### src/rtl/alarm_tone_gen.sv
// alarm_tone_gen: multi-mode alarm sounder driving one square-wave speaker pin.
// Supports four patterns: steady tone, two-tone alternation, sweeping wail and
// pulsed beep. A single tone engine counts half-periods of the current divider.
// A phase timer and a sweep-step timer change that divider, or gate the tone.
module alarm_tone_gen #(
    parameter int unsigned LO_DIV       = 56818,
    parameter int unsigned HI_DIV       = 28409,
    parameter int unsigned DIV_W        = 16,
    parameter int unsigned PHASE_CYCLES = 25_000_000,
    parameter int unsigned STEP_CYCLES  = 50_000,
    parameter int unsigned SWEEP_STEP   = 284
) (
    input  logic       clk,
    input  logic       rst,
    input  logic       enable,
    input  logic [1:0] mode,
    output logic       speaker_out,
    output logic       active,
    output logic       tone_sel
);

    typedef enum logic [1:0] {
        STEADY   = 2'd0,
        TWO_TONE = 2'd1,
        WAIL     = 2'd2,
        BEEP     = 2'd3
    } mode_t;

    localparam int unsigned PH_W = (PHASE_CYCLES > 1) ? $clog2(PHASE_CYCLES) : 1;
    localparam int unsigned ST_W = (STEP_CYCLES > 1) ? $clog2(STEP_CYCLES) : 1;

    localparam logic [DIV_W-1:0] LO_D    = DIV_W'(LO_DIV);
    localparam logic [DIV_W-1:0] HI_D    = DIV_W'(HI_DIV);
    localparam logic [PH_W-1:0]  PH_LAST = PH_W'(PHASE_CYCLES - 1);
    localparam logic [ST_W-1:0]  ST_LAST = ST_W'(STEP_CYCLES - 1);

    // Sweep arithmetic carries one extra bit so a step never wraps before clamping.
    localparam logic [DIV_W:0] LO_X   = (DIV_W + 1)'(LO_DIV);
    localparam logic [DIV_W:0] HI_X   = (DIV_W + 1)'(HI_DIV);
    localparam logic [DIV_W:0] STEP_X = (DIV_W + 1)'(SWEEP_STEP);

    // All pattern state that returns to a common clear value on disable/restart.
    typedef struct packed {
        logic [DIV_W-1:0] tone_cnt;
        logic [DIV_W-1:0] cur_div;
        logic [PH_W-1:0]  phase_cnt;
        logic [ST_W-1:0]  step_cnt;
        logic             tone_sel;
        logic             gate;
        logic             spk;
    } state_t;

    localparam state_t CLEAR_ST = '{
        tone_cnt:  '0,
        cur_div:   LO_D,
        phase_cnt: '0,
        step_cnt:  '0,
        tone_sel:  1'b0,
        gate:      1'b1,
        spk:       1'b0
    };

    state_t st;
    mode_t  mode_q;
    mode_t  mode_in;
    logic   en_q;

    logic             phase_tick;
    logic             step_tick;
    logic             tone_wrap;
    logic             gate_next;
    logic [DIV_W:0]   div_x;
    logic [DIV_W:0]   div_dn;
    logic [DIV_W:0]   div_up;

    assign mode_in = mode_t'(mode);

    // Timer ticks, tone wrap condition, next beep gate and clamped sweep targets.
    always_comb begin
        // NOTE: every always_comb output gets a default first so no latch can be inferred.
        phase_tick = 1'b0;
        step_tick  = 1'b0;
        tone_wrap  = 1'b0;
        gate_next  = st.gate;
        div_x      = {1'b0, st.cur_div};
        div_dn     = HI_X;
        div_up     = LO_X;

        phase_tick = (st.phase_cnt == PH_LAST);
        step_tick  = (st.step_cnt == ST_LAST);
        // >= rather than == so a divider that shrank below the count wraps at once.
        tone_wrap  = (st.tone_cnt >= (st.cur_div - DIV_W'(1)));

        if ((mode_q == BEEP) && phase_tick) begin
            gate_next = ~st.gate;
        end

        if (div_x > (HI_X + STEP_X)) begin
            div_dn = div_x - STEP_X;
        end
        if ((div_x + STEP_X) < LO_X) begin
            div_up = div_x + STEP_X;
        end
    end

    // Pattern state machine: reset, disable, restart on mode change, then run.
    always_ff @(posedge clk or posedge rst) begin
        // NOTE: sequential state is written only with non-blocking assignments.
        if (rst) begin
            st     <= CLEAR_ST;
            mode_q <= STEADY;
            en_q   <= 1'b0;
        end else if (!enable) begin
            st     <= CLEAR_ST;
            mode_q <= mode_in;
            en_q   <= 1'b0;
        end else if (mode_in != mode_q) begin
            st     <= CLEAR_ST;
            mode_q <= mode_in;
            en_q   <= 1'b1;
        end else begin
            en_q         <= 1'b1;
            st.phase_cnt <= phase_tick ? '0 : st.phase_cnt + PH_W'(1);
            st.step_cnt  <= step_tick ? '0 : st.step_cnt + ST_W'(1);
            st.gate      <= gate_next;

            // Tone runs only while the gate is open now and stays open this edge.
            if (st.gate && gate_next) begin
                if (tone_wrap) begin
                    st.tone_cnt <= '0;
                    st.spk      <= ~st.spk;
                end else begin
                    st.tone_cnt <= st.tone_cnt + DIV_W'(1);
                end
            end else begin
                st.tone_cnt <= '0;
                st.spk      <= 1'b0;
            end

            case (mode_q)
                STEADY: begin
                    st.cur_div  <= LO_D;
                    st.tone_sel <= 1'b0;
                end
                TWO_TONE: begin
                    if (phase_tick) begin
                        st.tone_sel <= ~st.tone_sel;
                        st.cur_div  <= st.tone_sel ? LO_D : HI_D;
                    end
                end
                WAIL: begin
                    if (step_tick) begin
                        if (!st.tone_sel) begin
                            st.cur_div <= div_dn[DIV_W-1:0];
                            if (div_dn == HI_X) begin
                                st.tone_sel <= 1'b1;
                            end
                        end else begin
                            st.cur_div <= div_up[DIV_W-1:0];
                            if (div_up == LO_X) begin
                                st.tone_sel <= 1'b0;
                            end
                        end
                    end
                end
                BEEP: begin
                    st.cur_div  <= LO_D;
                    st.tone_sel <= 1'b0;
                end
            endcase
        end
    end

    assign speaker_out = st.spk;
    assign tone_sel    = st.tone_sel;
    assign active      = en_q & st.gate;

endmodule
### config.mk
export PLATFORM = asap7
export DESIGN_NAME = alarm_tone_gen
export DESIGN_NICKNAME = d
export VERILOG_FILES = /design/src/rtl/alarm_tone_gen.sv
export SDC_FILE = /design/constraint.sdc
export NUM_CORES = 1
export LEC_CHECK = 0
export BUFFER_PORTS_ARGS = -buffer_cell BUFx2_ASAP7_75t_R
export CAP_MARGIN = 0
export CORE_MARGIN = 1
export CORE_UTILIZATION = 55
export CORNER = TC
export DETAILED_ROUTE_END_ITERATION = 12
export HOLD_SLACK_MARGIN = 10.0
export PLACE_DENSITY = 0.73
export SLEW_MARGIN = 5
export SYNTH_ARGS = -nofsm -noshare
export SYNTH_HDL_FRONTEND = slang
export SYNTH_SLANG_ARGS = --single-unit
### constraint.sdc
# times in ps, capacitances in fF
create_clock -name clk -period 667 [get_ports clk]
set_clock_uncertainty 15 [all_clocks]
set_input_delay 66.7 -clock clk [delete_from_list [all_inputs] [get_ports clk]]
set_output_delay 66.7 -clock clk [all_outputs]
set_load 1 [all_outputs]
### asap7_excerpts/config.mk
# From asap7/config.mk (excerpt)
# The design's config.mk overrides what is set with ?=.
export DONT_USE_CELLS          = *x1p*_ASAP7* *xp*_ASAP7*
export DONT_USE_CELLS          += SDF* ICG*
export PLACE_DENSITY ?= 0.60
export MIN_ROUTING_LAYER       ?= M2
export MIN_CLK_ROUTING_LAYER   ?= M4
export MAX_ROUTING_LAYER       ?= M7
### asap7_excerpts/tech.lef
# From asap7/lef/asap7_tech_1x_201209.lef (excerpt)
LAYER M1
  TYPE ROUTING ;
  DIRECTION VERTICAL ;
  PITCH 0.036 ;
  WIDTH 0.018 ;
END M1
LAYER M2
  TYPE ROUTING ;
  DIRECTION HORIZONTAL ;
  WIDTH 0.018 ;
  PITCH 0.045 0.036 ;
END M2
LAYER M3
  TYPE ROUTING ;
  DIRECTION VERTICAL ;
  PITCH 0.036 ;
  WIDTH 0.018 ;
END M3
LAYER M4
  TYPE ROUTING ;
  DIRECTION HORIZONTAL ;
  PITCH 0.048 ;
  WIDTH 0.024 ;
END M4
LAYER M5
  TYPE ROUTING ;
  DIRECTION VERTICAL ;
  PITCH 0.048 ;
  WIDTH 0.024 ;
END M5
LAYER M6
  TYPE ROUTING ;
  DIRECTION HORIZONTAL ;
  PITCH 0.064 ;
  WIDTH 0.032 ;
END M6
LAYER M7
  TYPE ROUTING ;
  DIRECTION VERTICAL ;
  PITCH 0.064 ;
  WIDTH 0.032 ;
  TYPE ROUTING ;
  DIRECTION VERTICAL ;
END M7
# From asap7/lef/asap7sc7p5t_28_R_1x_220121a.lef (excerpt)
SITE asap7sc7p5t
  CLASS CORE ;
  SIZE 0.054 BY 0.270 ;
END asap7sc7p5t
### asap7_excerpts/setRC.tcl
# From asap7/setRC.tcl (excerpt)
# kohm/um and fF/um, for estimates until the routed wires are extracted.
set_layer_rc -layer M2 -resistance 4.62311E-02 -capacitance 1.84542E-01
set_layer_rc -layer M3 -resistance 3.63251E-02 -capacitance 1.53955E-01
set_layer_rc -layer M4 -resistance 2.03083E-02 -capacitance 1.89434E-01
set_layer_rc -layer M5 -resistance 1.93005E-02 -capacitance 1.71593E-01
set_layer_rc -layer M6 -resistance 1.18619E-02 -capacitance 1.76146E-01
set_layer_rc -layer M7 -resistance 1.25311E-02 -capacitance 1.47030E-01
set_wire_rc -signal -resistance 3.23151E-02 -capacitance 1.73323E-01
set_wire_rc -clock -resistance 5.13971E-02 -capacitance 1.44549E-01
### asap7_excerpts/cells.lib
/* An excerpt, not the whole library; the values are those that the flow read. Cells: for some kinds
   of gate, the type with the most total area after synthesis of run 1. Some cells of the worst
   setup path after synthesis of run 1 are included. Some of that path's arcs have their delay
   table, with only the index points near the path's slews and loads. Where several tables fit an
   arc's edges, the slowest sets its delay; tables that set no delay on this path are left out.
   Units and nominal conditions, the same in each file, are given once. Everything else is left out.
   */
/* asap7/lib/NLDM/asap7sc7p5t_AO_RVT_TT_nldm_211120.lib.gz */
library (asap7sc7p5t_AO_RVT_TT_nldm_211120) {
  delay_model : table_lookup;
  capacitive_load_unit (1,ff);
  leakage_power_unit : "1pW";
  time_unit : "1ps";
  voltage_unit : "1V";
  input_threshold_pct_fall : 50;
  input_threshold_pct_rise : 50;
  nom_temperature : 25;
  nom_voltage : 0.7;
  output_threshold_pct_fall : 50;
  output_threshold_pct_rise : 50;
  slew_lower_threshold_pct_fall : 10;
  slew_lower_threshold_pct_rise : 10;
  slew_upper_threshold_pct_fall : 90;
  slew_upper_threshold_pct_rise : 90;
  operating_conditions (PVT_0P7V_25C) {
    process : 1;
    temperature : 25;
    voltage : 0.7;
  }
  cell (AO21x1_ASAP7_75t_R) {
    area : 0.08748;
    leakage_power () {
      value : 121.333;
    }
    pin (Y) {
      direction : output;
      function : "(A1 * A2) + (B)";
    }
    pin (A1) {
      direction : input;
      capacitance : 0.556025;
    }
    pin (A2) {
      direction : input;
      capacitance : 0.57002;
    }
    pin (B) {
      direction : input;
      capacitance : 0.570737;
    }
  }
}
/* asap7/lib/NLDM/asap7sc7p5t_SEQ_RVT_TT_nldm_220123.lib */
library (asap7sc7p5t_SEQ_RVT_TT_nldm_220123) {
  lu_table_template (delay_template_7x7) {
    variable_1 : input_net_transition;
    variable_2 : total_output_net_capacitance;
  }
  cell (DFFASRHQNx1_ASAP7_75t_R) {
    area : 0.37908;
    leakage_power () {
      value : 288.555;
    }
    pin (QN) {
      direction : output;
      function : "IQN";
      timing () {
        related_pin : "CLK";
        timing_sense : non_unate;
        timing_type : rising_edge;
        cell_fall (delay_template_7x7) {
          index_1 ("5, 10");
          index_2 ("2.88, 5.76");
          values ( \
            "67.2161, 80.6453", \
            "68.9454, 82.3745" \
          );
        }
      }
    }
    pin (CLK) {
      direction : input;
      capacitance : 0.462899;
    }
    pin (D) {
      direction : input;
      capacitance : 0.561679;
    }
    pin (RESETN) {
      direction : input;
      capacitance : 0.73979;
    }
    pin (SETN) {
      direction : input;
      capacitance : 1.07945;
    }
    ff (IQN,IQNN) {
      clear : "!SETN";
      clocked_on : "CLK";
      next_state : "!D";
      preset : "!RESETN";
    }
  }
}
/* asap7/lib/NLDM/asap7sc7p5t_SIMPLE_RVT_TT_nldm_211120.lib.gz */
library (asap7sc7p5t_SIMPLE_RVT_TT_nldm_211120) {
  lu_table_template (delay_template_7x7_x1) {
    variable_1 : input_net_transition;
    variable_2 : total_output_net_capacitance;
  }
  cell (AND2x2_ASAP7_75t_R) {
    area : 0.08748;
    pin (Y) {
      direction : output;
      function : "(A * B)";
      timing () {
        related_pin : "B";
        timing_sense : positive_unate;
        timing_type : combinational;
        cell_rise (delay_template_7x7_x1) {
          index_1 ("5, 10");
          index_2 ("1.44, 2.88");
          values ( \
            "19.3874, 22.9997", \
            "21.042, 24.6474" \
          );
        }
      }
    }
    pin (A) {
      direction : input;
      capacitance : 0.483326;
    }
    pin (B) {
      direction : input;
      capacitance : 0.526322;
    }
  }
  cell (AND3x1_ASAP7_75t_R) {
    area : 0.08748;
    leakage_power () {
      value : 100.76;
    }
    pin (Y) {
      direction : output;
      function : "(A * B * C)";
    }
    pin (A) {
      direction : input;
      capacitance : 0.589755;
    }
    pin (B) {
      direction : input;
      capacitance : 0.553015;
    }
    pin (C) {
      direction : input;
      capacitance : 0.55229;
    }
  }
  cell (NAND2x1_ASAP7_75t_R) {
    area : 0.08748;
    leakage_power () {
      value : 91.2355;
    }
    pin (Y) {
      direction : output;
      function : "(!A) + (!B)";
    }
    pin (A) {
      direction : input;
      capacitance : 0.990183;
    }
    pin (B) {
      direction : input;
      capacitance : 0.990331;
    }
  }
  cell (OR4x1_ASAP7_75t_R) {
    area : 0.10206;
    pin (Y) {
      direction : output;
      function : "(A) + (B) + (C) + (D)";
      timing () {
        related_pin : "D";
        timing_sense : positive_unate;
        timing_type : combinational;
        cell_fall (delay_template_7x7_x1) {
          index_1 ("20, 40, 80");
          index_2 ("2.88, 5.76");
          values ( \
            "50.2253, 61.2706", \
            "53.5922, 64.6341", \
            "58.8766, 70.0989" \
          );
        }
      }
    }
    pin (A) {
      direction : input;
      capacitance : 0.596175;
    }
    pin (B) {
      direction : input;
      capacitance : 0.551855;
    }
    pin (C) {
      direction : input;
      capacitance : 0.547777;
    }
    pin (D) {
      direction : input;
      capacitance : 0.567232;
    }
  }
  cell (OR5x1_ASAP7_75t_R) {
    area : 0.11664;
    pin (Y) {
      direction : output;
      function : "(A) + (B) + (C) + (D) + (E)";
      timing () {
        related_pin : "A";
        timing_sense : positive_unate;
        timing_type : combinational;
        cell_fall (delay_template_7x7_x1) {
          index_1 ("40, 80, 160");
          index_2 ("1.44, 2.88, 5.76");
          values ( \
            "49.4377, 56.6735, 68.7139", \
            "58.7202, 66.1094, 78.1715", \
            "72.0429, 79.4528, 91.5553" \
          );
        }
      }
    }
    pin (A) {
      direction : input;
      capacitance : 0.516661;
    }
    pin (B) {
      direction : input;
      capacitance : 0.469667;
    }
    pin (C) {
      direction : input;
      capacitance : 0.468006;
    }
    pin (D) {
      direction : input;
      capacitance : 0.468636;
    }
    pin (E) {
      direction : input;
      capacitance : 0.505944;
    }
  }
  cell (XNOR2x2_ASAP7_75t_R) {
    area : 0.16038;
    leakage_power () {
      value : 236.537;
    }
    pin (Y) {
      direction : output;
      function : "(A * B) + (!A * !B)";
    }
    pin (A) {
      direction : input;
      capacitance : 0.972655;
    }
    pin (B) {
      direction : input;
      capacitance : 0.940348;
    }
  }
  cell (XOR2x2_ASAP7_75t_R) {
    area : 0.16038;
    pin (Y) {
      direction : output;
      function : "(A * !B) + (!A * B)";
      timing () {
        related_pin : "B";
        timing_sense : negative_unate;
        timing_type : combinational;
        when : "A";
        cell_rise (delay_template_7x7_x1) {
          index_1 ("10, 20, 40");
          index_2 ("1.44, 2.88, 5.76");
          values ( \
            "34.2749, 38.0655, 44.5554", \
            "37.7394, 41.5295, 48.0387", \
            "43.6157, 47.4716, 53.9766" \
          );
        }
      }
    }
    pin (A) {
      direction : input;
      capacitance : 0.920837;
    }
    pin (B) {
      direction : input;
      capacitance : 0.972031;
    }
  }
}
## Cells and area after synthesis of run 1, for the excerpt's cell types

Instances and area:

| library cell | number | area (um^2) |
|---|---|---|
| DFFASRHQNx1 | 79 | 29.947 |
| AND3x1 | 67 | 5.861 |
| NAND2x1 | 55 | 4.811 |
| XNOR2x2 | 22 | 3.528 |
| AO21x1 | 33 | 2.887 |
| XOR2x2 | 14 | 2.245 |
| AND2x2 | 25 | 2.187 |
| OR4x1 | 16 | 1.633 |
| OR5x1 | 7 | 0.816 |
| other types (23) | 221 | 20.879 |
| all cells | 539 | 74.795 |

## Slew, load and delay along the worst setup path after synthesis of run 1

Ideal clock, no wire load.

- Path type: reg-to-reg
- Launch clock arrival: 0.0 ps

Arcs:

| library cell | arc | transitions | input transition (ps) | fanout | load (fF) | cell delay (ps) |
|---|---|---|---|---|---|---|
| DFFASRHQNx1 | CLK->QN | rise->fall | 0.0 | 5 | 3.71 | 69.4 |
| OR5x1 | A->Y | fall->fall | 43.4 | 5 | 3.22 | 58.9 |
| OR4x1 | D->Y | fall->fall | 33.9 | 5 | 3.17 | 53.7 |
| OR4x1 | D->Y | fall->fall | 30.8 | 5 | 3.11 | 52.9 |
| OR5x1 | E->Y | fall->fall | 30.5 | 5 | 3.11 | 62.9 |
| OR5x1 | E->Y | fall->fall | 33.1 | 5 | 4.04 | 67.1 |
| OR4x1 | D->Y | fall->fall | 39.1 | 4 | 3.01 | 53.9 |
| OR3x1 | C->Y | fall->fall | 30.0 | 2 | 1.51 | 36.9 |
| XOR2x2 | B->Y | fall->rise | 17.8 | 1 | 0.53 | 34.6 |
| AND2x2 | B->Y | rise->rise | 8.9 | 1 | 0.56 | 18.5 |

- Data arrival time: 508.7 ps
- Required time: 633.2 ps
- Path slack: 124.5 ps

==> results_dict.tcl, run 1 <==
set metrics [dict create \
    drive_above_1_share_pct 24.4 \
    power.density_mw_per_mm2 2760 \
    outcome "completed" \
    ys_ff_latch 79 \
    slew_violations 0 \
    clk_latency_ps 66 \
    m4_length_um 104 \
    min_to "mode_q[1]" \
    yosys.area.top_type_share_pct 40.0 \
    vdd_drop_max_uv 1250 \
    finalHoldViolCount 0 \
    slowest_delay_ps 81 \
    finalPower_uw 224 \
    syn_inst 539 \
    yosys_most_used_dff "DFFASRHQNx1" \
    syn_area_per_cell_um2 0.139 \
    tritoncts "done" \
    synth_most_common_cell "DFFASRHQNx1" \
    yosysWarnings 1 \
    dp_hpwl_um 915 \
    rsz0062_at_grt "no" \
    post_drt_wl_per_cell_um 1.85 \
    root_buffer "BUFx4" \
    cts_made_buffers 9 \
    htreeDepth 3 \
    async_flop_share_pct 100 \
    fin_nets 616 \
    fp.dieH_um 13.7 \
    max_clock_freq_mhz 1750 \
    drtIter0Drc 169 \
    min_from "mode[1]" \
    netlist_top_cells_area "DFFASRHQNx1, AND3x1, NAND2x1" \
    port_buffers 7 \
    critPathKind "flip-flop to flip-flop" \
    synth.largest_area_cell "DFFASRHQNx1" \
    synth-compound-area-share_pct 16.8 \
    post-route-min-period_ps 571 \
    seq_area_frac_synth_pct 40.0 \
    r2r_slack_ps 96 \
    slowest_stage "DFFASRHQNx1" \
    synthSimpleGateAreaFrac_pct 30.5 \
    clkTransAtPathRegs_ps 27 \
    grt_max_degree 47 \
    path_buf_inv 0 \
    pre_cts_slack_ps 105 \
    area_growth_pct 8.68 \
    worst_pin_slew_ps 211 \
    final_area_um2 81.3 \
    viasPerCell 7.46 \
    synthDistinctLibCells 32 \
    place_area_um2 79.1 \
    antenna_cells 0 \
    syn-cell-area_um2 74.8 \
    finalSetupTns_ps 0 \
    fp-row-count 42 \
    slew_headroom_pct 34.0 \
    synth_xor_area_share_pct 7.72 \
    grt.total_usage_pct 8.93 \
    overflow 0 \
    hold_slack_ps 24.0 \
    first_pass_iters 4 \
    crit_chain "OR5x1, OR4x1, OR4x1, OR5x1, OR5x1, OR4x1, OR3x1, XOR2x2, AND2x2" \
    ant_nets 0 \
    layout.cells.non_filler 700 \
    dp_cells 678 \
    cts_sinks 79 \
    r2r-start "st[19]" \
    initial_utilization_pct 56.8 \
    crit_family "simple AND/OR/NAND/NOR gates" \
    timing.final.ws_setup_ps 96.1 \
    grt_pass1_wl_mm 2.16 \
    ios 8 \
    max_cap_viol_count 0 \
    dr_wl_m3_um 642 \
    die_area_um2 187 \
    grt_pass1_vias 4727 \
    via_count 5221 \
    gp_congestion 0.551 \
    synthTopCellsByCount "DFFASRHQNx1, AND3x1, NAND2x1" \
    setup_viol 0 \
    worst_ep_arrival_time_ps 605 \
    drc_errors 0 \
    finalCritPeriodShare_pct 85.6 \
    r2r-end "st[43]" \
    synthAdderAreaFrac_pct 0 \
    die_width_um 13.7 \
    hold_depth 3 \
    critPathLaunchType "flip-flop" \
    required_ps 701 \
    drt_wl_total_mm 1.30 \
    clk_path_buf_depth 2 \
    cts_setup_buffers 0 \
    synth_comb_area_leader "simple AND/OR/NAND/NOR gates" \
    crit_path_end_kind "flip-flop" \
    leakage_nw 61.6 \
    core_area_um2 132 \
    wl_m2_um 527 \
    min_path_type "input pin to flip-flop" \
    worst_r2r_path_depth 9 \
    fin_util_pct 61.7 \
    crit_fanout 5 \
]
-- report_power, final --
part | switching (mW) | total, mW | leakage (nW) | internal, mW
Clock | 0.0536 | 0.0935 | 2.21 | 0.0399
Sequential | 0.00639 | 0.0945 | 12.1 | 0.0881
Combinational | 0.0203 | 0.0361 | 47.4 | 0.0158
Total | 0.0803 | 0.224 | 61.6 | 0.144
-- routing by layer --
metal  global-route usage [%]  part of all wire (%)  up-vias
M7                          0                     0        -
M6                          0                     0        0
M5                       2.34                   1.5        0
M4                       1.68                   8.0       14
M3                       17.6                    50      284
M2                       22.2                    41     2945
M1                          -                     -     1978
-- worst max path at each step --
stage / from / end / slack [ps] / cells after the start
after floorplan: st[19] / st[43] / 125 / 9
after global placement: st[19] / st[43] / 111 / 9
after detailed placement: st[19] / st[43] / 105 / 9
after CTS: st[19] / st[43] / 99 / 9
after global routing: st[19] / st[43] / 83 / 9
final: st[19] / st[43] / 96 / 9
-- worst register-to-register path, delay by kind of cell, from the launching register on --
family                    cells  stage delay [ps]
DFF                           1               81
xor gates and xnor gates      1               35
and+or+nand+nor               8              423
-- sequential cells by signal, summed over array words and instances (netlist names) --
name / cells
st: 58
div_x: 16
mode_q: 2
en_q: 1
speaker_out: 1
tone_sel: 1
-- layout by cell type, fill, tap and decap left out, types with 3 or more instances in the layout --
cell type    instances
XNOR2x2             22
XOR2x2              14
AO221x1              5
OR4x1               16
OR5x1                7
DFFASRHQNx1         79
NOR2x1               9
AOI22x1              4
TIEHIx1             79
AND4x1              14
AND3x1              67
AO22x1               3
AND2x2              25
BUFx4                9
AND5x1               5
AO32x1               5
OA21x2              17
OR2x2               22
INVx1               31
NAND2x1             55
AO21x1              33
OA211x2             11
AOI21x1              6
OR3x1               28
BUFx2               13
OAI21x1             16
-- timing repair --
item / 4_1_cts / 5_1_grt
hold buffers: 6 / 0
hold endpoints to repair: 3 / 0
gates resized for setup: 0 / 0
-- layout make-up --
cell class	count	area [um2]
Clock inverter	5	0.481
Tap cell	84	2.45
Tie cell	79	3.46
Multi-Input combinational cell	396	41.1
Inverter	32	1.41
Fill cell	699	50.4
Sequential cell	79	29.9
Timing Repair Buffer	14	1.09
Clock buffer	11	1.30
-- logic make-up (layout without fill, tap and decap cells) --
logic type / count (synthesis) / in the layout
AO/OA/AOI/OAI: 110 / 110
XOR/XNOR: 36 / 36
buffers and inverters: 63 / 62
flip-flops: 79 / 79
other: 1 / 79
AND/OR/NAND/NOR: 250 / 250
Power figures use the tool's default switching activity.
==> inputs of run 2 (changes only) <==
--- a/config.mk
+++ b/config.mk
@@ -11,7 +11,9 @@
 export CORE_UTILIZATION = 55
 export CORNER = TC
+export CTS_CLUSTER_DIAMETER = 10
 export DETAILED_ROUTE_END_ITERATION = 12
 export HOLD_SLACK_MARGIN = 10.0
 export PLACE_DENSITY = 0.73
+export REMOVE_ABC_BUFFERS = 1
 export SLEW_MARGIN = 5
 export SYNTH_ARGS = -nofsm -noshare
==> constraint.sdc (replaced) <==
# times in ps, capacitances in fF
create_clock -name clk -period 667 [get_ports clk]
set_clock_uncertainty 15 [all_clocks]
set_input_delay 133.4 -clock clk [delete_from_list [all_inputs] [get_ports clk]]
set_output_delay 133.4 -clock clk [all_outputs]
set_load 1 [all_outputs]
==> run 2 against run 1 <==
Critical path depth stayed put. Worst setup slack worse by 0.31 ps. Non-clock buffer count is 6 lower. Sequential share of layout area is 0.37 points higher. Combinational power is 1% lower. Sequential cell count stayed put. Worst hold slack better by 31 ps. Die area stayed put. Final cell count is 1.1% lower.
==> results_dict.tcl, run 2 (synthesis results as in run 1) <==
set metrics [dict create \
    outcome "completed" \
    required_ps 699 \
    max_cap_viol_count 0 \
    worst_r2r_path_depth 9 \
    clk_path_buf_depth 2 \
    fp.dieH_um 13.7 \
    critPathLaunchType "flip-flop" \
    cts_resized 0 \
    post_drt_wl_per_cell_um 1.85 \
    first_pass_iters 4 \
    cts_made_buffers 9 \
    tritoncts "done" \
    clk_latency_ps 64 \
    finalSetupTns_ps 0 \
    dp_hpwl_um 912 \
    antenna_cells 0 \
    htreeDepth 3 \
    fin_nets 610 \
    drtIter0Drc 112 \
    ant_nets 0 \
    max_clock_freq_mhz 1750 \
    leakage_nw 60.7 \
    fin_util_pct 61.1 \
    crit_fanout 5 \
    drive_above_1_share_pct 23.4 \
    via_count 5171 \
    critPathKind "flip-flop to flip-flop" \
    viasPerCell 7.47 \
    final_area_um2 80.5 \
    dp_cells 678 \
    holdBufCountCts 0 \
    cts_setup_buffers 0 \
    r2r-end "st[43]" \
    dr_wl_m3_um 627 \
    gp_congestion 0.557 \
    crit_path_end_kind "flip-flop" \
    finalHoldViolCount 0 \
    grt_pass1_vias 4638 \
    grt_max_degree 60 \
    layout_common_cells "DFFASRHQNx1, TIEHIx1, AND3x1" \
    die_area_um2 187 \
    largest_register "st" \
    die_width_um 13.7 \
    place_area_um2 79.1 \
    post-route-min-period_ps 571 \
    rsz0062_at_grt "no" \
    drc_errors 0 \
    vdd_drop_max_uv 1050 \
    wl_m2_um 529 \
    drt_wl_total_mm 1.28 \
    finalCritPeriodShare_pct 85.6 \
    setup_viol 0 \
    r2r_slack_ps 96 \
    clkTransAtPathRegs_ps 24 \
    r2r-start "st[19]" \
    power.density_mw_per_mm2 2620 \
    cts_sinks 79 \
    min_to "st[23]" \
    slew_headroom_pct 47.0 \
    worst_ep_arrival_time_ps 603 \
    hold_depth 2 \
    fp-row-count 42 \
    port_buffers 7 \
    root_buffer "BUFx4" \
    area_growth_pct 7.60 \
    layout.cells.non_filler 692 \
    largest_reg_flops 58 \
    initial_utilization_pct 56.8 \
    worst_pin_slew_ps 170 \
    slew_violations 0 \
    grt_pass1_wl_mm 2.13 \
    grt.total_usage_pct 8.81 \
    routed.top_layer "M5" \
    core_area_um2 132 \
    ios 8 \
    overflow 0 \
    min_path_type "flip-flop to flip-flop" \
    min_from "st[23]" \
    m4_length_um 102 \
]
## run 2: cell types whose count changed in the layout (fill, tap and decap cells not counted)
cell	previous run	this run
BUFx2	13	8
INVx4	0	2
INVx6	2	0
BUFx10	1	0
INVx3	2	1
INVx5	1	0
## run 2: how the worst max path moves through the flow
stage / from / endpoint / slack [ps] / cells after the start
finish: st[19] / st[43] / 96 / 9
global route: st[19] / st[43] / 82 / 9
CTS: st[19] / st[43] / 97 / 9
detailed placement: st[19] / st[43] / 103 / 9
global placement: st[19] / st[43] / 111 / 9
floorplan: st[19] / st[43] / 124 / 9
## run 2: final cells by class
| cell class | instances | area [um2] |
|---|---|---|
| multi-input cells | 396 | 41.1 |
| clock buffers | 11 | 1.17 |
| flip-flops and latches | 79 | 29.9 |
| well taps | 84 | 2.45 |
| clock inverters | 3 | 0.248 |
| repair buffers | 8 | 0.656 |
| inverters | 32 | 1.41 |
| fillers | 717 | 51.2 |
| tie cells | 79 | 3.46 |
## run 2: per-layer routing
layer,up-vias,global-route usage [%]
M7,-,0
M6,0,0
M5,0,2.46
M4,17,1.63
M3,252,17.1
M2,2938,22.1
M1,1964,-
## run 2: power breakdown
part           internal (mW)  switching, mW  leakage, nW
logic                 0.0154         0.0203         46.9
clock network         0.0328         0.0475         1.66
registers             0.0882        0.00633         12.1
## run 2: critical path, stage by stage, from the launching register on
cell	delay [ps]
DFFASRHQNx1	80
OR5x1	62
OR4x1	56
OR4x1	55
OR5x1	66
OR5x1	70
OR4x1	56
OR3x1	38
XOR2x2	35
AND2x2	19
## run 2: stage by stage
stage                     setup WS, ps  hold WS, ps  power, mW
after floorplan                    124         53.0      0.127
after global placement             111         54.9      0.132
after detailed placement           103         56.4      0.133
after CTS                         97.4         55.6      0.212
after global routing              82.1         53.4      0.218
final                             95.7         55.4      0.211
==> inputs of run 3 (changes only) <==
Settings changed: PLACE_DENSITY 0.73 to 0.79, SETUP_SLACK_MARGIN from default to 50.0.
==> run 3 against run 2 <==
Sequential cell count stayed put. Sequential power hardly changed. Clock power is 11% higher. Register-to-register slack worse by 2 ps. Final cell count is 0.14% higher. Cell area is 0.29% higher. Maximum frequency is 0.37% lower. Largest power group unchanged.
==> results_dict.tcl, run 3 (synthesis results as in run 1) <==
set metrics [dict create \
    initial_utilization_pct 56.8 \
    post_drt_wl_per_cell_um 1.87 \
    grt.total_usage_pct 8.87 \
    m4_length_um 128 \
    drt_wl_total_mm 1.30 \
    min_path_type "flip-flop to flip-flop" \
    overflow 0 \
    root_buffer "BUFx4" \
    fp-row-count 42 \
    holdBufCountCts 0 \
    area_growth_pct 7.91 \
    gp_congestion 0.594 \
    worst_ep_arrival_time_ps 607 \
    die_area_um2 187 \
    slew_headroom_pct 44.2 \
    tritoncts "done" \
    core_area_um2 132 \
    vdd_drop_max_uv 1200 \
    cts_made_buffers 9 \
    max_clock_freq_mhz 1740 \
    fin_nets 610 \
    critPathKind "flip-flop to flip-flop" \
    power.density_mw_per_mm2 2710 \
    place_area_um2 79.1 \
    cts_sinks 79 \
    setup_viol 0 \
    finalHoldViolCount 0 \
    dp_hpwl_um 926 \
    drc_errors 0 \
    clk_latency_ps 65 \
    clkTransAtPathRegs_ps 25 \
    pwr-share-comb_pct 16.2 \
    antenna_cells 0 \
    via_count 5286 \
    r2r-start "st[19]" \
    grt_max_degree 43 \
    swShare_pct 35.1 \
    seqPwrFrac_pct 43.2 \
    rsz0062_at_grt "no" \
    htreeDepth 3 \
    largest_reg_flops 58 \
    wl_m2_um 489 \
    slew_violations 0 \
    dp_cells 678 \
    dr_wl_m3_um 651 \
    die_width_um 13.7 \
    layout_common_cells "DFFASRHQNx1, TIEHIx1, AND3x1" \
    first_pass_iters 6 \
    final_area_um2 80.7 \
    drtIter0Drc 131 \
    nFillCells 681 \
    clk_path_buf_depth 2 \
    internal_power_uw 142 \
    grt_pass1_vias 4640 \
    crit_path_end_kind "flip-flop" \
    post-route-min-period_ps 573 \
    finalCritPeriodShare_pct 86.0 \
    cts_resized 0 \
    port_buffers 7 \
    worst_pin_slew_ps 179 \
    fp.dieH_um 13.7 \
    drive_above_1_share_pct 23.5 \
    required_ps 700 \
    layout.cells.non_filler 693 \
    ant_nets 0 \
    min_from "st[23]" \
    largest_register "st" \
    clkPwrFrac_pct 40.6 \
    cts_setup_buffers 0 \
    worstSetupStartpoint "st[19]" \
    critPathLaunchType "flip-flop" \
    finalSetupTns_ps 0 \
    grt_pass1_wl_mm 2.15 \
    max_cap_viol_count 0 \
    switchingPower_uw 76.8 \
    viasPerCell 7.63 \
    leakage_nw 61.0 \
    outcome "completed" \
    ios 8 \
    crit_fanout 5 \
]
## run 3: cell count changes in the layout (fill, tap and decap cells not counted)
| cell | before | now |
|---|---|---|
| BUFx10 | 0 | 1 |
| BUFx2 | 8 | 7 |
| INVx5 | 0 | 1 |
## run 3: worst max-delay path, cell delays in order, from the launching register on
cell	delay (ps)
DFFASRHQNx1	80
OR5x1	63
OR4x1	57
OR4x1	55
OR5x1	66
OR5x1	70
OR4x1	57
OR3x1	38
XOR2x2	35
AND2x2	19
## run 3: path summary, 6_finish.rpt
check                       endpoint  slack [ps]  cells after the start
max                           st[43]          94                      9
min                           st[23]          56                      2
max reg2reg                   st[43]          94                      9
min reg2reg                   st[23]          56                      2
max in group asynchronous  div_x[11]         406                      3
min in group asynchronous     st[69]          85                      2
## run 3: power groups by stage
stage,Clock (mW),Sequential [mW],Combinational [mW]
2_1_floorplan,0,0.0965,0.0306
3_3_place_gp,0,0.0972,0.0348
3_5_place_dp,0,0.0974,0.0352
4_1_cts,0.0900,0.0945,0.0353
5_1_grt,0.0945,0.0949,0.0375
6_report,0.0889,0.0946,0.0355
## run 3: metal layers
layer  global-route usage (%)  part of all wire [%]  vias up
M6                          0                     0        0
M4                       1.96                   9.9       25
M5                       2.77                   1.9        0
M2                       21.4                    38     2977
M1                          -                     -     1965
M7                          0                     0        -
M3                       17.4                    50      319
## run 3: final cells by class
type	count	area [um2]	area share, %
Multi-Input combinational cell	396	41.1	51.0
Sequential cell	79	29.9	37.1
Tie cell	79	3.46	4.28
Tap cell	84	2.45	3.03
Inverter	32	1.41	1.75
Clock buffer	11	1.30	1.61
Timing Repair Buffer	8	0.656	0.813
Clock inverter	4	0.350	0.434
## run 3: through the flow
stage | power [mW] | util, % | setup WS [ps] | hold WS [ps]
2_1_floorplan | 0.127 | - | 124 | 53.0
3_5_place_dp | 0.133 | 60.1 | 101 | 56.5
5_1_grt | 0.227 | 61.3 | 80.6 | 50.9
4_1_cts | 0.220 | 61.3 | 95.6 | 54.0
3_3_place_gp | 0.132 | 60.1 | 112 | 54.9
6_report | 0.219 | 61.3 | 93.6 | 56.2
